**config.mk**
```make
export PLATFORM = asap7
export DESIGN_NAME = modn_wrap_monitor
export DESIGN_NICKNAME = d
export VERILOG_FILES = /design/src/rtl/modn_wrap_monitor.sv
export SDC_FILE = /design/constraint.sdc
export NUM_CORES = 1
export LEC_CHECK = 0
export BUFFER_PORTS_ARGS = -buffer_cell BUFx4_ASAP7_75t_R
export CAP_MARGIN = 5
export CORE_MARGIN = 1.2
export CORE_UTILIZATION = 49
export CORNER = BC
export DETAILED_ROUTE_END_ITERATION = 8
export PLACE_DENSITY = 0.74
export SYNTH_ARGS = -nofsm -noshare
export SYNTH_HDL_FRONTEND = slang
export SYNTH_SLANG_ARGS = --single-unit
```
**constraint.sdc**
```tcl
# times in ps, capacitances in fF
create_clock -name clk -period 185 [get_ports clk]
set_input_delay 27.75 -clock clk [delete_from_list [all_inputs] [get_ports clk]]
set_output_delay 27.75 -clock clk [all_outputs]
set_load 2 [all_outputs]
```
**src/rtl/modn_wrap_monitor.sv**
```systemverilog
`default_nettype none
// +--------------------------------------------------------------------------+
// | Module   : modn_wrap_monitor                                             |
// | Brief    : Resynchronises and debounces a rippling mod-n count, tracks   |
// |            the 0..MAXV sequence, reports wraps, illegal values and skips.|
// | Revision : 1.0  initial release                                          |
// +--------------------------------------------------------------------------+
module modn_wrap_monitor #(
    parameter int W      = 3,
    parameter int MAXV   = 5,
    parameter int STABLE = 2,
    parameter int CW     = 8
) (
    input  logic          clk,
    input  logic          clr,
    input  logic          en,
    input  logic          err_clr,
    input  logic [W-1:0]  cnt_in,
    output logic [W-1:0]  cnt_sync,
    output logic          cnt_valid,
    output logic          wrap_tick,
    output logic [CW-1:0] wrap_count,
    output logic          illegal,
    output logic          seq_err,
    output logic          err_sticky
);

    // Filter run-length thresholds: accept on reaching c_RUN_LAST, then park.
    localparam logic [3:0]   c_RUN_LAST = 4'(STABLE - 1);
    localparam logic [3:0]   c_RUN_FULL = 4'(STABLE);
    localparam logic [W-1:0] c_MAXV     = W'(MAXV);

    localparam logic [0:0]   c_ST_WAIT  = 1'b0;
    localparam logic [0:0]   c_ST_TRACK = 1'b1;

    logic [W-1:0]  r_s1;
    logic [W-1:0]  r_s2;
    logic [W-1:0]  r_s3;
    logic [2:0]    r_fill;
    logic [3:0]    r_run;
    logic [0:0]    r_state;
    logic [W-1:0]  r_cnt_sync;
    logic          r_cnt_valid;
    logic          r_wrap_tick;
    logic [CW-1:0] r_wrap_count;
    logic          r_illegal;
    logic          r_seq_err;
    logic          r_err_sticky;

    logic          w_match;
    logic          w_accept;
    logic [W:0]    w_p_inc;
    logic          w_step_ok;
    logic [0:0]    w_state_nxt;
    logic          w_illegal;
    logic          w_seq_err;
    logic          w_wrap;

    // Three-flop synchroniser; r_fill marks which stages hold post-reset data
    // so the filter cannot accept the reset value of the pipeline itself.
    always_ff @(posedge clk or negedge clr) begin
        if (!clr) begin
            r_s1   <= '0;
            r_s2   <= '0;
            r_s3   <= '0;
            r_fill <= 3'b000;
        end else begin
            r_s1   <= cnt_in;
            r_s2   <= r_s1;
            r_s3   <= r_s2;
            r_fill <= {r_fill[1:0], 1'b1};
        end
    end

    assign w_match  = r_fill[2] && (r_s2 == r_s3);
    assign w_accept = w_match && (r_run == c_RUN_LAST);

    // Stability filter: count consecutive equal samples, accept once per run.
    always_ff @(posedge clk or negedge clr) begin
        if (!clr) begin
            r_run <= 4'd0;
        end else if (!w_match) begin
            r_run <= 4'd0;
        end else if (r_run < c_RUN_LAST) begin
            r_run <= r_run + 4'd1;
        end else if (r_run == c_RUN_LAST) begin
            r_run <= c_RUN_FULL;
        end
    end

    // Successor check done one bit wider so p == 2^W-1 cannot alias to 0.
    assign w_p_inc   = {1'b0, r_cnt_sync} + {{W{1'b0}}, 1'b1};
    assign w_step_ok = ({1'b0, r_s2} == w_p_inc) && (r_cnt_sync < c_MAXV);

    // Next state and classification of each accepted value against the last.
    always_comb begin
        w_state_nxt = r_state;
        w_illegal   = 1'b0;
        w_seq_err   = 1'b0;
        w_wrap      = 1'b0;
        if (!en) begin
            w_state_nxt = c_ST_WAIT;
        end else if (w_accept) begin
            if (r_state == c_ST_WAIT) begin
                w_state_nxt = c_ST_TRACK;
            end else if (r_s2 != r_cnt_sync) begin
                if (r_s2 > c_MAXV) begin
                    w_illegal = 1'b1;
                end else if ((r_cnt_sync == c_MAXV) && (r_s2 == '0)) begin
                    w_wrap = 1'b1;
                end else if (!w_step_ok) begin
                    w_seq_err = 1'b1;
                end
            end
        end
    end

    // State register.
    always_ff @(posedge clk or negedge clr) begin
        if (!clr) begin
            r_state <= c_ST_WAIT;
        end else begin
            r_state <= w_state_nxt;
        end
    end

    // Accepted count tracks the filter regardless of enable.
    always_ff @(posedge clk or negedge clr) begin
        if (!clr) begin
            r_cnt_sync  <= '0;
            r_cnt_valid <= 1'b0;
        end else if (w_accept) begin
            r_cnt_sync  <= r_s2;
            r_cnt_valid <= 1'b1;
        end
    end

    // One-cycle status pulses, saturating wrap counter and sticky error.
    always_ff @(posedge clk or negedge clr) begin
        if (!clr) begin
            r_wrap_tick  <= 1'b0;
            r_illegal    <= 1'b0;
            r_seq_err    <= 1'b0;
            r_wrap_count <= '0;
            r_err_sticky <= 1'b0;
        end else begin
            r_wrap_tick  <= w_wrap;
            r_illegal    <= w_illegal;
            r_seq_err    <= w_seq_err;
            if (w_wrap && (r_wrap_count != {CW{1'b1}})) begin
                r_wrap_count <= r_wrap_count + CW'(1);
            end
            // A fresh error outranks a simultaneous clear.
            r_err_sticky <= w_illegal | w_seq_err | (r_err_sticky & ~err_clr);
        end
    end

    assign cnt_sync   = r_cnt_sync;
    assign cnt_valid  = r_cnt_valid;
    assign wrap_tick  = r_wrap_tick;
    assign wrap_count = r_wrap_count;
    assign illegal    = r_illegal;
    assign seq_err    = r_seq_err;
    assign err_sticky = r_err_sticky;

endmodule
`default_nettype wire
```
==> impl_results.md, run 1 <==
- Reg2Reg Setup Slack: -25 ps
- Fillers: 198
- Final cell count without fillers: 289
- I/O Buffers: 22
- Synth warn: 1
- Total gr overflow: 0
- Initial DRC Count: 6
- Share of layout cells above drive strength 1: 43.6%
- Sequential fraction of the synthesis area: 52.9%
- Clk network pwr share: 31.9%
- Reg area: 11.8 µm²
- Worst Setup Start Kind: flop
- # setup viols final: 15
- Total GRT Usage: 6.23%
- Sequential share of power: 37.7%
- Worst Min Path Start: cnt_in[2]
- Final net count: 248
- Pin count of the biggest net entering global routing: 32
- Worst-margin pin slew: 60.1 ps
- WS Path Type: reg -> reg
- Worst path arrival time: 235 ps
- Post-synth cell types: 30
- Most common cell after layout, fill and taps aside: BUFx3
- Slew Limit Fails: 0
- RSZ-0062 raised after global routing: true
- Vias after detailed routing: 1,551
- Ys flop type: DFFASRHQNx1
- PD cells: 17,500 mW/mm²
- DR WL/cell: 1.36 µm
- Hold Vio Cnt, Final: 0
- N_diodes: 0
- CTS sink cnt: 31
- DRC: 0
- Detail Placement HPWL: 312 µm
- Clk_skew: 3.52 ps
- Crit Reg-Reg Endpoint: wrap_count[3]
- Fin crit share: 114%
- Switching Share: 30.1%
- Core area: 43.0 µm²
- Most frequent cells in the layout: BUFx3, TIEHIx1, DFFASRHQNx1
- Vias per Instance: 5.37
- DRT Wirelength: 394 µm
- Worst-Skew Late Latency: 37 ps
- Antenna-violating nets left: 0
- Starting Density: 51.7%
- Async set or reset register ratio after synthesis: 100%
- Crit-path max FO: 6
- Die ar.: 83.5 µm²
- H-tree levels: 2
- Hold endpoint: r_s1[2]
- WHS Path Cells: 2
- Status: finished with violations
- Launching point of the worst reg2reg path: r_s2[2]
- Post-layout min period: 210 ps
- Placed cells: 272
- TritonCTS Buffers: 5
- Slew HR: 81.2%
- Max Fclk: 4.75 GHz
- Worst setup margin: -25.4 ps
- Mean Syn Cell Area: 0.155 µm²
- Io pins: 23
- Failing checks: negative setup slack
- Pleak: 17.2 nW
- Root Driver: BUFx2
- Comb pwr share: 30.4%
- P_int: 0.000388 W
- Peak VDD IR: 5560 µV
- Psw: 0.000167 W
- Row count: 24
- Vias in the first global route: 1,543
- Post-Syn Instances: 143
- TritonCTS clock tree: done
- Cell Area, Synth: 22.2 µm²
- Max_cap viols: 0
- Multi-input logic area: 8.75 µm²
- Synth Register Bits: 31
- Clock transition at the registers of the reported paths: 20 ps
- Die height: 9.14 µm
- Final Power: 0.000555 W
- Worst hold-check path type: in -> reg
- Drt pass-1 iters: 2
- Critical path required time: 209 ps
- CTS Buffer Depth: 2
- Worst Setup End Kind: flop
- First-pass GRT wire length: 685 µm
- P&R area growth vs syn: 42.3%
- Gpl congestion: 0.495
- Worst-case reg-to-reg path depth: 6
- Die Span X: 9.14 µm
[sequential cells by signal, indices dropped and copies added, names as in the netlist, 2 cells and up]
register	flops
wrap_count	8
cnt_sync	3
r_fill	3
r_s1	3
r_s2	3
r_s3	3
r_run	2
[logic make-up after synthesis]
family,share of synthesized area [%]
AND/OR/NAND/NOR,20.1
other,0.197
AO/OA/AOI/OAI,6.62
XOR/XNOR,11.1
flip-flops,52.9
buffers and inverters,9.11
[worst max-delay path, stage by stage, from the launching register on]
cell and delay [ps]:
DFFASRHQNx1 53, BUFx3 19, XOR2x2 26, NOR3x1 8, OR5x2 48, OR4x1 33
XNOR2x1 10
[repair_timing]
item                                   4_1_cts  5_1_grt
endpoints found under the hold margin       12        0
gates resized for setup                      5        7
pin swaps                                   11        9
setup buffers                                8        2
setup endpoints to repair                   14       18
hold buffers                                 4        0
[layout make-up]
class / count / share of cell area (%)
well taps: 48 / 4.42
inverters: 30 / 4.38
multi-input cells: 75 / 27.6
tie cells: 32 / 4.42
clock buffers: 7 / 2.44
repair buffers: 66 / 19.5
flip-flops and latches: 31 / 37.1
[worst max path at each step]
stage	from	to	slack [ps]	depth (start not counted)
final	r_s2[2]	wrap_count[3]	-25	6
after global placement	r_s2[1]	wrap_count[3]	-22	6
after CTS	r_s2[1]	wrap_count[3]	-26	6
after global routing	r_s2[2]	wrap_count[3]	-30	6
after detailed placement	r_s2[1]	wrap_count[3]	-25	6
after floorplan	r_s2[2]	wrap_count[3]	-18	7
[synthesized netlist by cell type (2+ instances only)]
master	count	share of area, %
OA21x2	6	2.8
XOR2x2	5	3.6
AND4x1	5	2.3
INVx1	28	5.5
OR5x1	2	1.0
BUFx2	2	0.66
XNOR2x2	6	4.3
XNOR2x1	3	2.4
NAND2x1	7	2.8
AO21x1	3	1.2
AND3x1	3	1.2
AND2x2	4	1.6
NOR2x1	5	2.0
DFFASRHQNx1	31	53
BUFx6f	3	2.0
OR3x1	12	4.7
OR4x1	5	2.3
[power by group through the flow]
| stage | Clock (W) | Combinational [W] | Sequential [W] |
|---|---|---|---|
| floorplan | 0 | 0.0000856 | 0.000220 |
| global placement | 0 | 0.000154 | 0.000215 |
| detailed placement | 0 | 0.000156 | 0.000215 |
| CTS | 0.000179 | 0.000164 | 0.000209 |
| global route | 0.000188 | 0.000176 | 0.000210 |
| finish | 0.000177 | 0.000169 | 0.000209 |
[per-layer routing]
layer / vias to the layer above / track usage (%) / wire [µm]
M7: - / 0 / 0
M6: 0 / 0 / 0
M5: 0 / 2.13 / 12
M4: 18 / 2.85 / 32
M3: 83 / 13.4 / 209
M2: 842 / 11.8 / 138
M1: 608 / - / -
[metrics by stage]
step	setup TNS, ps	util (%)	instance area [µm²]	hold WS [ps]	worst slack, ps
floorplan	-81.2	-	23.6	10.8	-17.7
global placement	-191	68.6	29.5	31.2	-21.7
detailed placement	-221	68.6	29.5	31.7	-25.0
CTS	-224	72.9	31.4	3.73	-26.0
global route	-280	73.5	31.6	1.49	-29.9
finish	-211	73.5	31.6	4.80	-25.4
Power figures use the tool's default switching activity.
==> inputs of run 2 (changes only) <==
CORE_UTILIZATION = 40   (was 49)
CTS_CLUSTER_DIAMETER = 15   (was not set)
PLACE_DENSITY = not set   (was 0.74)
==> impl_results.md, run 2 (synthesis gave the netlist of run 1 again) <==
- CTS sink cnt: 31 (unchanged)
- Clk_skew: 3.26 ps (was 3.52 ps)
- Detail Placement HPWL: 302 µm (was 312 µm)
- Worst Setup Start Kind: flop (unchanged)
- Vias after detailed routing: 1,550 (was 1,551)
- CTS Buffer Depth: 2 (unchanged)
- H-tree levels: 2 (unchanged)
- Dpl cell area: 29.6 µm² (was 29.5 µm²)
- Worst setup margin: -27.7 ps (was -25.4 ps)
- Die height: 9.86 µm (was 9.14 µm)
- Total GRT Usage: 5.23% (was 6.23%)
- TritonCTS Buffers: 5 (unchanged)
- Fin crit share: 115% (was 114%)
- Most frequent cells in the layout: BUFx3, TIEHIx1, DFFASRHQNx1 (unchanged)
- Worst-Skew Late Latency: 37 ps (about the same)
- M3 Resource Use GR: 10.9% (was 13.4%)
- Drt pass-1 iters: 4 (was 2)
- Die ar.: 97.1 µm² (was 83.5 µm²)
- Most common cell after layout, fill and taps aside: BUFx3 (unchanged)
- Pin count of the biggest net entering global routing: 32 (unchanged)
- Vias per Instance: 5.25 (was 5.37)
- DRC: 0 (unchanged)
- DRT Wirelength: 394 µm (unchanged)
- Critical path required time: 207 ps (was 209 ps)
- Slew Limit Fails: 0 (unchanged)
- # setup viols final: 15 (unchanged)
- Vias in the first global route: 1,511 (was 1,543)
- Core area: 53.9 µm² (was 43.0 µm²)
- Total gr overflow: 0 (unchanged)
- Setup tns final: -203 ps (was -211 ps)
- Max Fclk: 4.70 GHz (was 4.75 GHz)
- Failing checks: negative setup slack (unchanged)
- Starting Density: 41.2% (was 51.7%)
- P&R area growth vs syn: 43.1% (was 42.3%)
- Pleak: 17.3 nW (was 17.2 nW)
- Max FFs per register: 8 (unchanged)
- Worst path arrival time: 235 ps (about the same)
- I/O Buffers: 22 (unchanged)
- Worst hold-check path type: in -> reg (unchanged)
- TritonCTS clock tree: done (unchanged)
- Peak VDD IR: 5330 µV (was 5560 µV)
- Grt M4 use: 2.32% (was 2.85%)
- Hold Vio Cnt, Final: 0 (unchanged)
- WS Path Type: reg -> reg (unchanged)
- Worst-margin pin slew: 57.0 ps (was 60.1 ps)
- Io pins: 23 (unchanged)
- Initial DRC Count: 10 (was 6)
- DR WL/cell: 1.34 µm (was 1.36 µm)
- Final Power: 0.000566 W (was 0.000555 W)
- Die Span X: 9.86 µm (was 9.14 µm)
- Row count: 27 (was 24)
- Final instance area: 31.8 µm² (was 31.6 µm²)
- Gpl congestion: 0.558 (was 0.495)
- M2 GRT Util: 10.6% (was 11.8%)
- Final net count: 248 (unchanged)
- Status: finished with violations (unchanged)
- Worst-case reg-to-reg path depth: 6 (unchanged)
- Clock transition at the registers of the reported paths: 21 ps (was 20 ps)
- Max_cap viols: 0 (unchanged)
- Worst Setup End Kind: flop (unchanged)
- Antenna-violating nets left: 0 (unchanged)
- N_diodes: 0 (unchanged)
- Post-layout min period: 213 ps (was 210 ps)
- First-pass GRT wire length: 655 µm (was 685 µm)
- Root Driver: BUFx2 (unchanged)
- Slew HR: 82.2% (was 81.2%)
- Share of layout cells above drive strength 1: 44.4% (was 43.6%)
- WHS Path Cells: 2 (unchanged)
- GR peak layer: M3 (unchanged)
- RSZ-0062 raised after global routing: true (unchanged)
- Crit-path max FO: 6 (unchanged)
- PD cells: 17,800 mW/mm² (was 17,500 mW/mm²)
run 2: changes by cell type in the layout (fill, tap and decap cells not counted):
| cell | previous run | this run |
|---|---|---|
| INVx2 | 1 | 3 |
| INVx1 | 27 | 26 |
| AND4x1 | 4 | 3 |
| INVx3 | 2 | 1 |
| AND4x2 | 1 | 2 |
run 2: final timing paths:
check                               start       endpoint  slack (ps)
worst max-delay path              r_s2[2]  wrap_count[3]         -28
worst min-delay path            cnt_in[0]        r_s1[0]           4
worst max register to register    r_s2[2]  wrap_count[3]         -28
worst min register to register    r_s1[1]        r_s2[1]          29
max in group asynchronous             clr  wrap_count[2]         158
min in group asynchronous             clr       r_run[1]          11
run 2: report_power, final:
| group | switching (W) | total [W] | internal [W] |
|---|---|---|---|
| logic | 0.0000764 | 0.000177 | 0.000101 |
| clock network | 0.0000822 | 0.000179 | 0.0000968 |
| registers | 0.0000127 | 0.000210 | 0.000197 |
| total | 0.000171 | 0.000566 | 0.000394 |
run 2: final cells by class:
cell class              instances  area (µm²)
multi-input cells              75        8.76
tie cells                      32        1.40
fillers                       282        22.1
clock buffers                   7       0.773
flip-flops and latches         31        11.8
well taps                      54        1.57
inverters                      30        1.39
repair buffers                 66        6.18
run 2: worst max-delay path: stages (launching register included):
cell and delay, ps:
DFFASRHQNx1 53, BUFx3 19, XOR2x2 25, NOR3x1 10, OR5x2 48, OR4x1 31
XNOR2x1 10
run 2: repair_timing:
action / 4_1_cts / 5_1_grt
endpoints found under the hold margin: 5 / 0
pin swaps: 12 / 2
setup buffers: 4 / 4
setup endpoints to repair: 15 / 17
resized for setup: 9 / 5
hold buffers: 4 / 0
run 2: metrics by stage:
stage,util (%),setup slack [ps],hold WS [ps],instances
floorplan,-,-17.7,10.8,174
global placement,54.9,-23.2,31.0,277
detailed placement,54.9,-26.0,31.7,277
CTS,58.1,-28.0,3.41,291
global route,59.0,-32.9,1.36,295
finish,59.0,-27.7,3.87,295
run 2: metal layers:
| metal | vias to the layer above | routed length [µm] |
|---|---|---|
| M1 | 610 | - |
| M2 | 848 | 146 |
| M3 | 76 | 204 |
| M4 | 16 | 29 |
| M5 | 0 | 13 |
| M6 | 0 | 0 |
| M7 | - | 0 |
==> inputs of run 3 (changes only) <==
ABC_AREA = 1   (was not set)
==> impl_results.md, run 3 <==
- Status: finished, final reports clean (was finished with violations)
- CTS Buffer Depth: 2 (unchanged)
- Worst Setup End Kind: flop (unchanged)
- Share of layout cells above drive strength 1: 35.6% (was 44.4%)
- Fin crit share: 98.3% (was 115%)
- Final cell count without fillers: 305 (was 295)
- First-pass GRT wire length: 649 µm (was 655 µm)
- Gpl congestion: 0.558 (about the same)
- Clk_skew: 3.15 ps (was 3.26 ps)
- Post-layout min period: 182 ps (was 213 ps)
- Crit-path max FO: 7 (was 6)
- Launching point of the worst reg2reg path: r_s2[2] (unchanged)
- Post-synth cell types: 25 (was 30)
- WHS Path Cells: 2 (unchanged)
- Slew Limit Fails: 0 (unchanged)
- Synth warn: 1 (unchanged)
- Hold WS: 4.40 ps (was 3.87 ps)
- Worst setup margin: 3.22 ps (was -27.7 ps)
- Starting Density: 41.4% (was 41.2%)
- # setup viols final: 0 (was 15)
- Setup crit start: r_s2[2] (unchanged)
- Crit Reg-Reg Endpoint: wrap_count[5] (was wrap_count[3])
- Vias per Instance: 5.14 (was 5.25)
- Vias in the first global route: 1,489 (was 1,511)
- TritonCTS Buffers: 5 (unchanged)
- Placed cells: 284 (was 277)
- Die height: 10.4 µm (was 9.86 µm)
- Max_cap viols: 0 (unchanged)
- Detail Placement HPWL: 297 µm (was 302 µm)
- P&R area growth vs syn: 32.0% (was 43.1%)
- Yosys top cell by area: DFFASRHQNx1 (unchanged)
- Clock transition at the registers of the reported paths: 21 ps (about the same)
- Io pins: 23 (unchanged)
- I/O Buffers: 22 (unchanged)
- Total GRT Usage: 4.63% (was 5.23%)
- RSZ-0062 raised after global routing: true (unchanged)
- Core area: 62.2 µm² (was 53.9 µm²)
- Slew HR: 81.4% (was 82.2%)
- Post-Syn Instances: 166 (was 143)
- Sequential fraction of the synthesis area: 45.7% (was 52.9%)
- Worst slack, placed: 0.274 ps (was -26.0 ps)
- Reg2Reg Setup Slack: 3 ps (was -28 ps)
- Row count: 29 (was 27)
- Die ar.: 109 µm² (was 97.1 µm²)
- Critical path required time: 209 ps (was 207 ps)
- Async set or reset register ratio after synthesis: 100% (unchanged)
- Worst hold-check path type: in -> reg (unchanged)
- Dpl cell area: 31.5 µm² (was 29.6 µm²)
- Pleak: 17.9 nW (was 17.3 nW)
- Worst Setup Start Kind: flop (unchanged)
- Most numerous cell in the Yosys netlist: DFFASRHQNx1 (unchanged)
- DRC: 0 (unchanged)
- Most common cell after layout, fill and taps aside: TIEHIx1 (was BUFx3)
- Max Fclk: 5.50 GHz (was 4.70 GHz)
- WS Path Type: reg -> reg (unchanged)
- Worst path arrival time: 205 ps (was 235 ps)
- Synth Register Bits: 31 (unchanged)
- Worst-case reg-to-reg path depth: 8 (was 6)
- DRT Wirelength: 397 µm (was 394 µm)
- DR WL/cell: 1.30 µm (was 1.34 µm)
- Worst Min Path Start: cnt_in[0] (unchanged)
- Final instance area: 33.9 µm² (was 31.8 µm²)
- Root Driver: BUFx2 (unchanged)
- Die Span X: 10.4 µm (was 9.86 µm)
- PD cells: 14,200 mW/mm² (was 17,800 mW/mm²)
- Ys flop type: DFFASRHQNx1 (unchanged)
- CTS sink cnt: 31 (unchanged)
- Antenna-violating nets left: 0 (unchanged)
- TritonCTS clock tree: done (unchanged)
- Vias after detailed routing: 1,569 (was 1,550)
- Drt pass-1 iters: 3 (was 4)
- Final Power: 0.000481 W (was 0.000566 W)
- Worst-Skew Late Latency: 36 ps (was 37 ps)
- Most frequent cells in the layout: TIEHIx1, DFFASRHQNx1, INVx1 (was BUFx3, TIEHIx1, DFFASRHQNx1)
- Top cells by count, synth: DFFASRHQNx1, INVx1, NAND2x1, NOR2x1, NAND3x1 (was DFFASRHQNx1, INVx1, OR3x1, NAND2x1)
- Final net count: 254 (was 248)
- Mean Syn Cell Area: 0.155 µm² (about the same)
- N_diodes: 0 (unchanged)
- Worst-margin pin slew: 59.7 ps (was 57.0 ps)
- Pin count of the biggest net entering global routing: 32 (unchanged)
- Cell Area, Synth: 25.7 µm² (was 22.2 µm²)
- Hold endpoint: r_s1[0] (unchanged)
- Top area cells in the synthesized netlist: DFFASRHQNx1, NAND3x1, NAND2x1, INVx1, XOR2x2 (was DFFASRHQNx1, INVx1, OR3x1, XNOR2x2, XOR2x2)
- Total gr overflow: 0 (unchanged)
- Initial DRC Count: 31 (was 10)
- Synth top area share: 45.7% (was 52.9%)
- Peak VDD IR: 3090 µV (was 5330 µV)
- H-tree levels: 2 (unchanged)
- Max FFs per register: 8 (unchanged)
- Hold Vio Cnt, Final: 0 (unchanged)
## run 3: cell count changes in the layout (fill, tap and decap cells not counted), sizes merged, moves of 4 or more
cell / previous run / this run
AO21: 3 / 7
BUF: 73 / 55
NAND3: 0 / 12
OA21: 6 / 2
OR4: 5 / 0
AND4: 5 / 0
OAI21: 1 / 9
XOR2: 6 / 10
NAND2: 8 / 17
OR3: 12 / 1
NOR2: 5 / 16
## run 3: where the power goes
part	switching (W)	internal, W
clock	0.0000827	0.0000969
combinational	0.0000584	0.0000578
sequential	0.00000890	0.000177
total	0.000150	0.000331
## run 3: repair_timing
item | in CTS | in global routing
hold buffers | 4 | 0
hold endpoints to repair | 4 | 0
setup endpoints to repair | 7 | 7
pin swaps | 3 | 14
gates resized for setup | 2 | 7
setup buffers | 5 | 4
cloned | 0 | 1
## run 3: layout make-up
cell class	instances	area (µm²)
clock buffers	7	0.773
inverters	33	1.52
fillers	345	28.2
well taps	58	1.69
multi-input cells	96	12.1
flip-flops and latches	31	11.8
tie cells	32	1.40
repair buffers	48	4.69
## run 3: worst max-delay path, cell delays in order, from the launching register on
cell and delay (ps):
DFFASRHQNx1 45, BUFx6f 18, BUFx6f 13, XOR2x2 21
NOR2x2 10, AOI21x1 14, NAND3x2 23, NOR2x1 13
AOI21x1 9
## run 3: through the flow
stage	TNS (ps)	util [%]
after floorplan	0	-
after global placement	0	50.7
after detailed placement	0	50.7
after CTS	0	53.3
after global routing	-0.571	54.6
final	0	54.6
## run 3: how the worst max path moves through the flow
stage / to / slack (ps) / cells after the start
after global placement: wrap_count[5] / 3 / 7
after floorplan: wrap_count[4] / 4 / 8
final: wrap_count[5] / 3 / 8
after detailed placement: wrap_count[5] / 0.3 / 7
after global routing: wrap_count[5] / -0.6 / 8
after CTS: wrap_count[1] / 0.7 / 8
## run 3: logic make-up (layout without fill, tap and decap cells)
group	Yosys count	in the layout	share of synthesized area, %
xor+xnor	16	16	10.1
compound gates	22	22	9.07
buf+inv	39	88	8.84
flops	31	31	45.7
other cells	1	32	0.170
simple gates	57	58	26.1
## run 3: layer usage
layer / up-vias / global-route usage (%) / wire length [µm]
M5: 0 / 2.02 / 16
M2: 876 / 9.95 / 159
M7: - / 0 / 0
M6: 0 / 0 / 0
M3: 55 / 9.10 / 201
M1: 622 / - / -
M4: 16 / 1.62 / 21
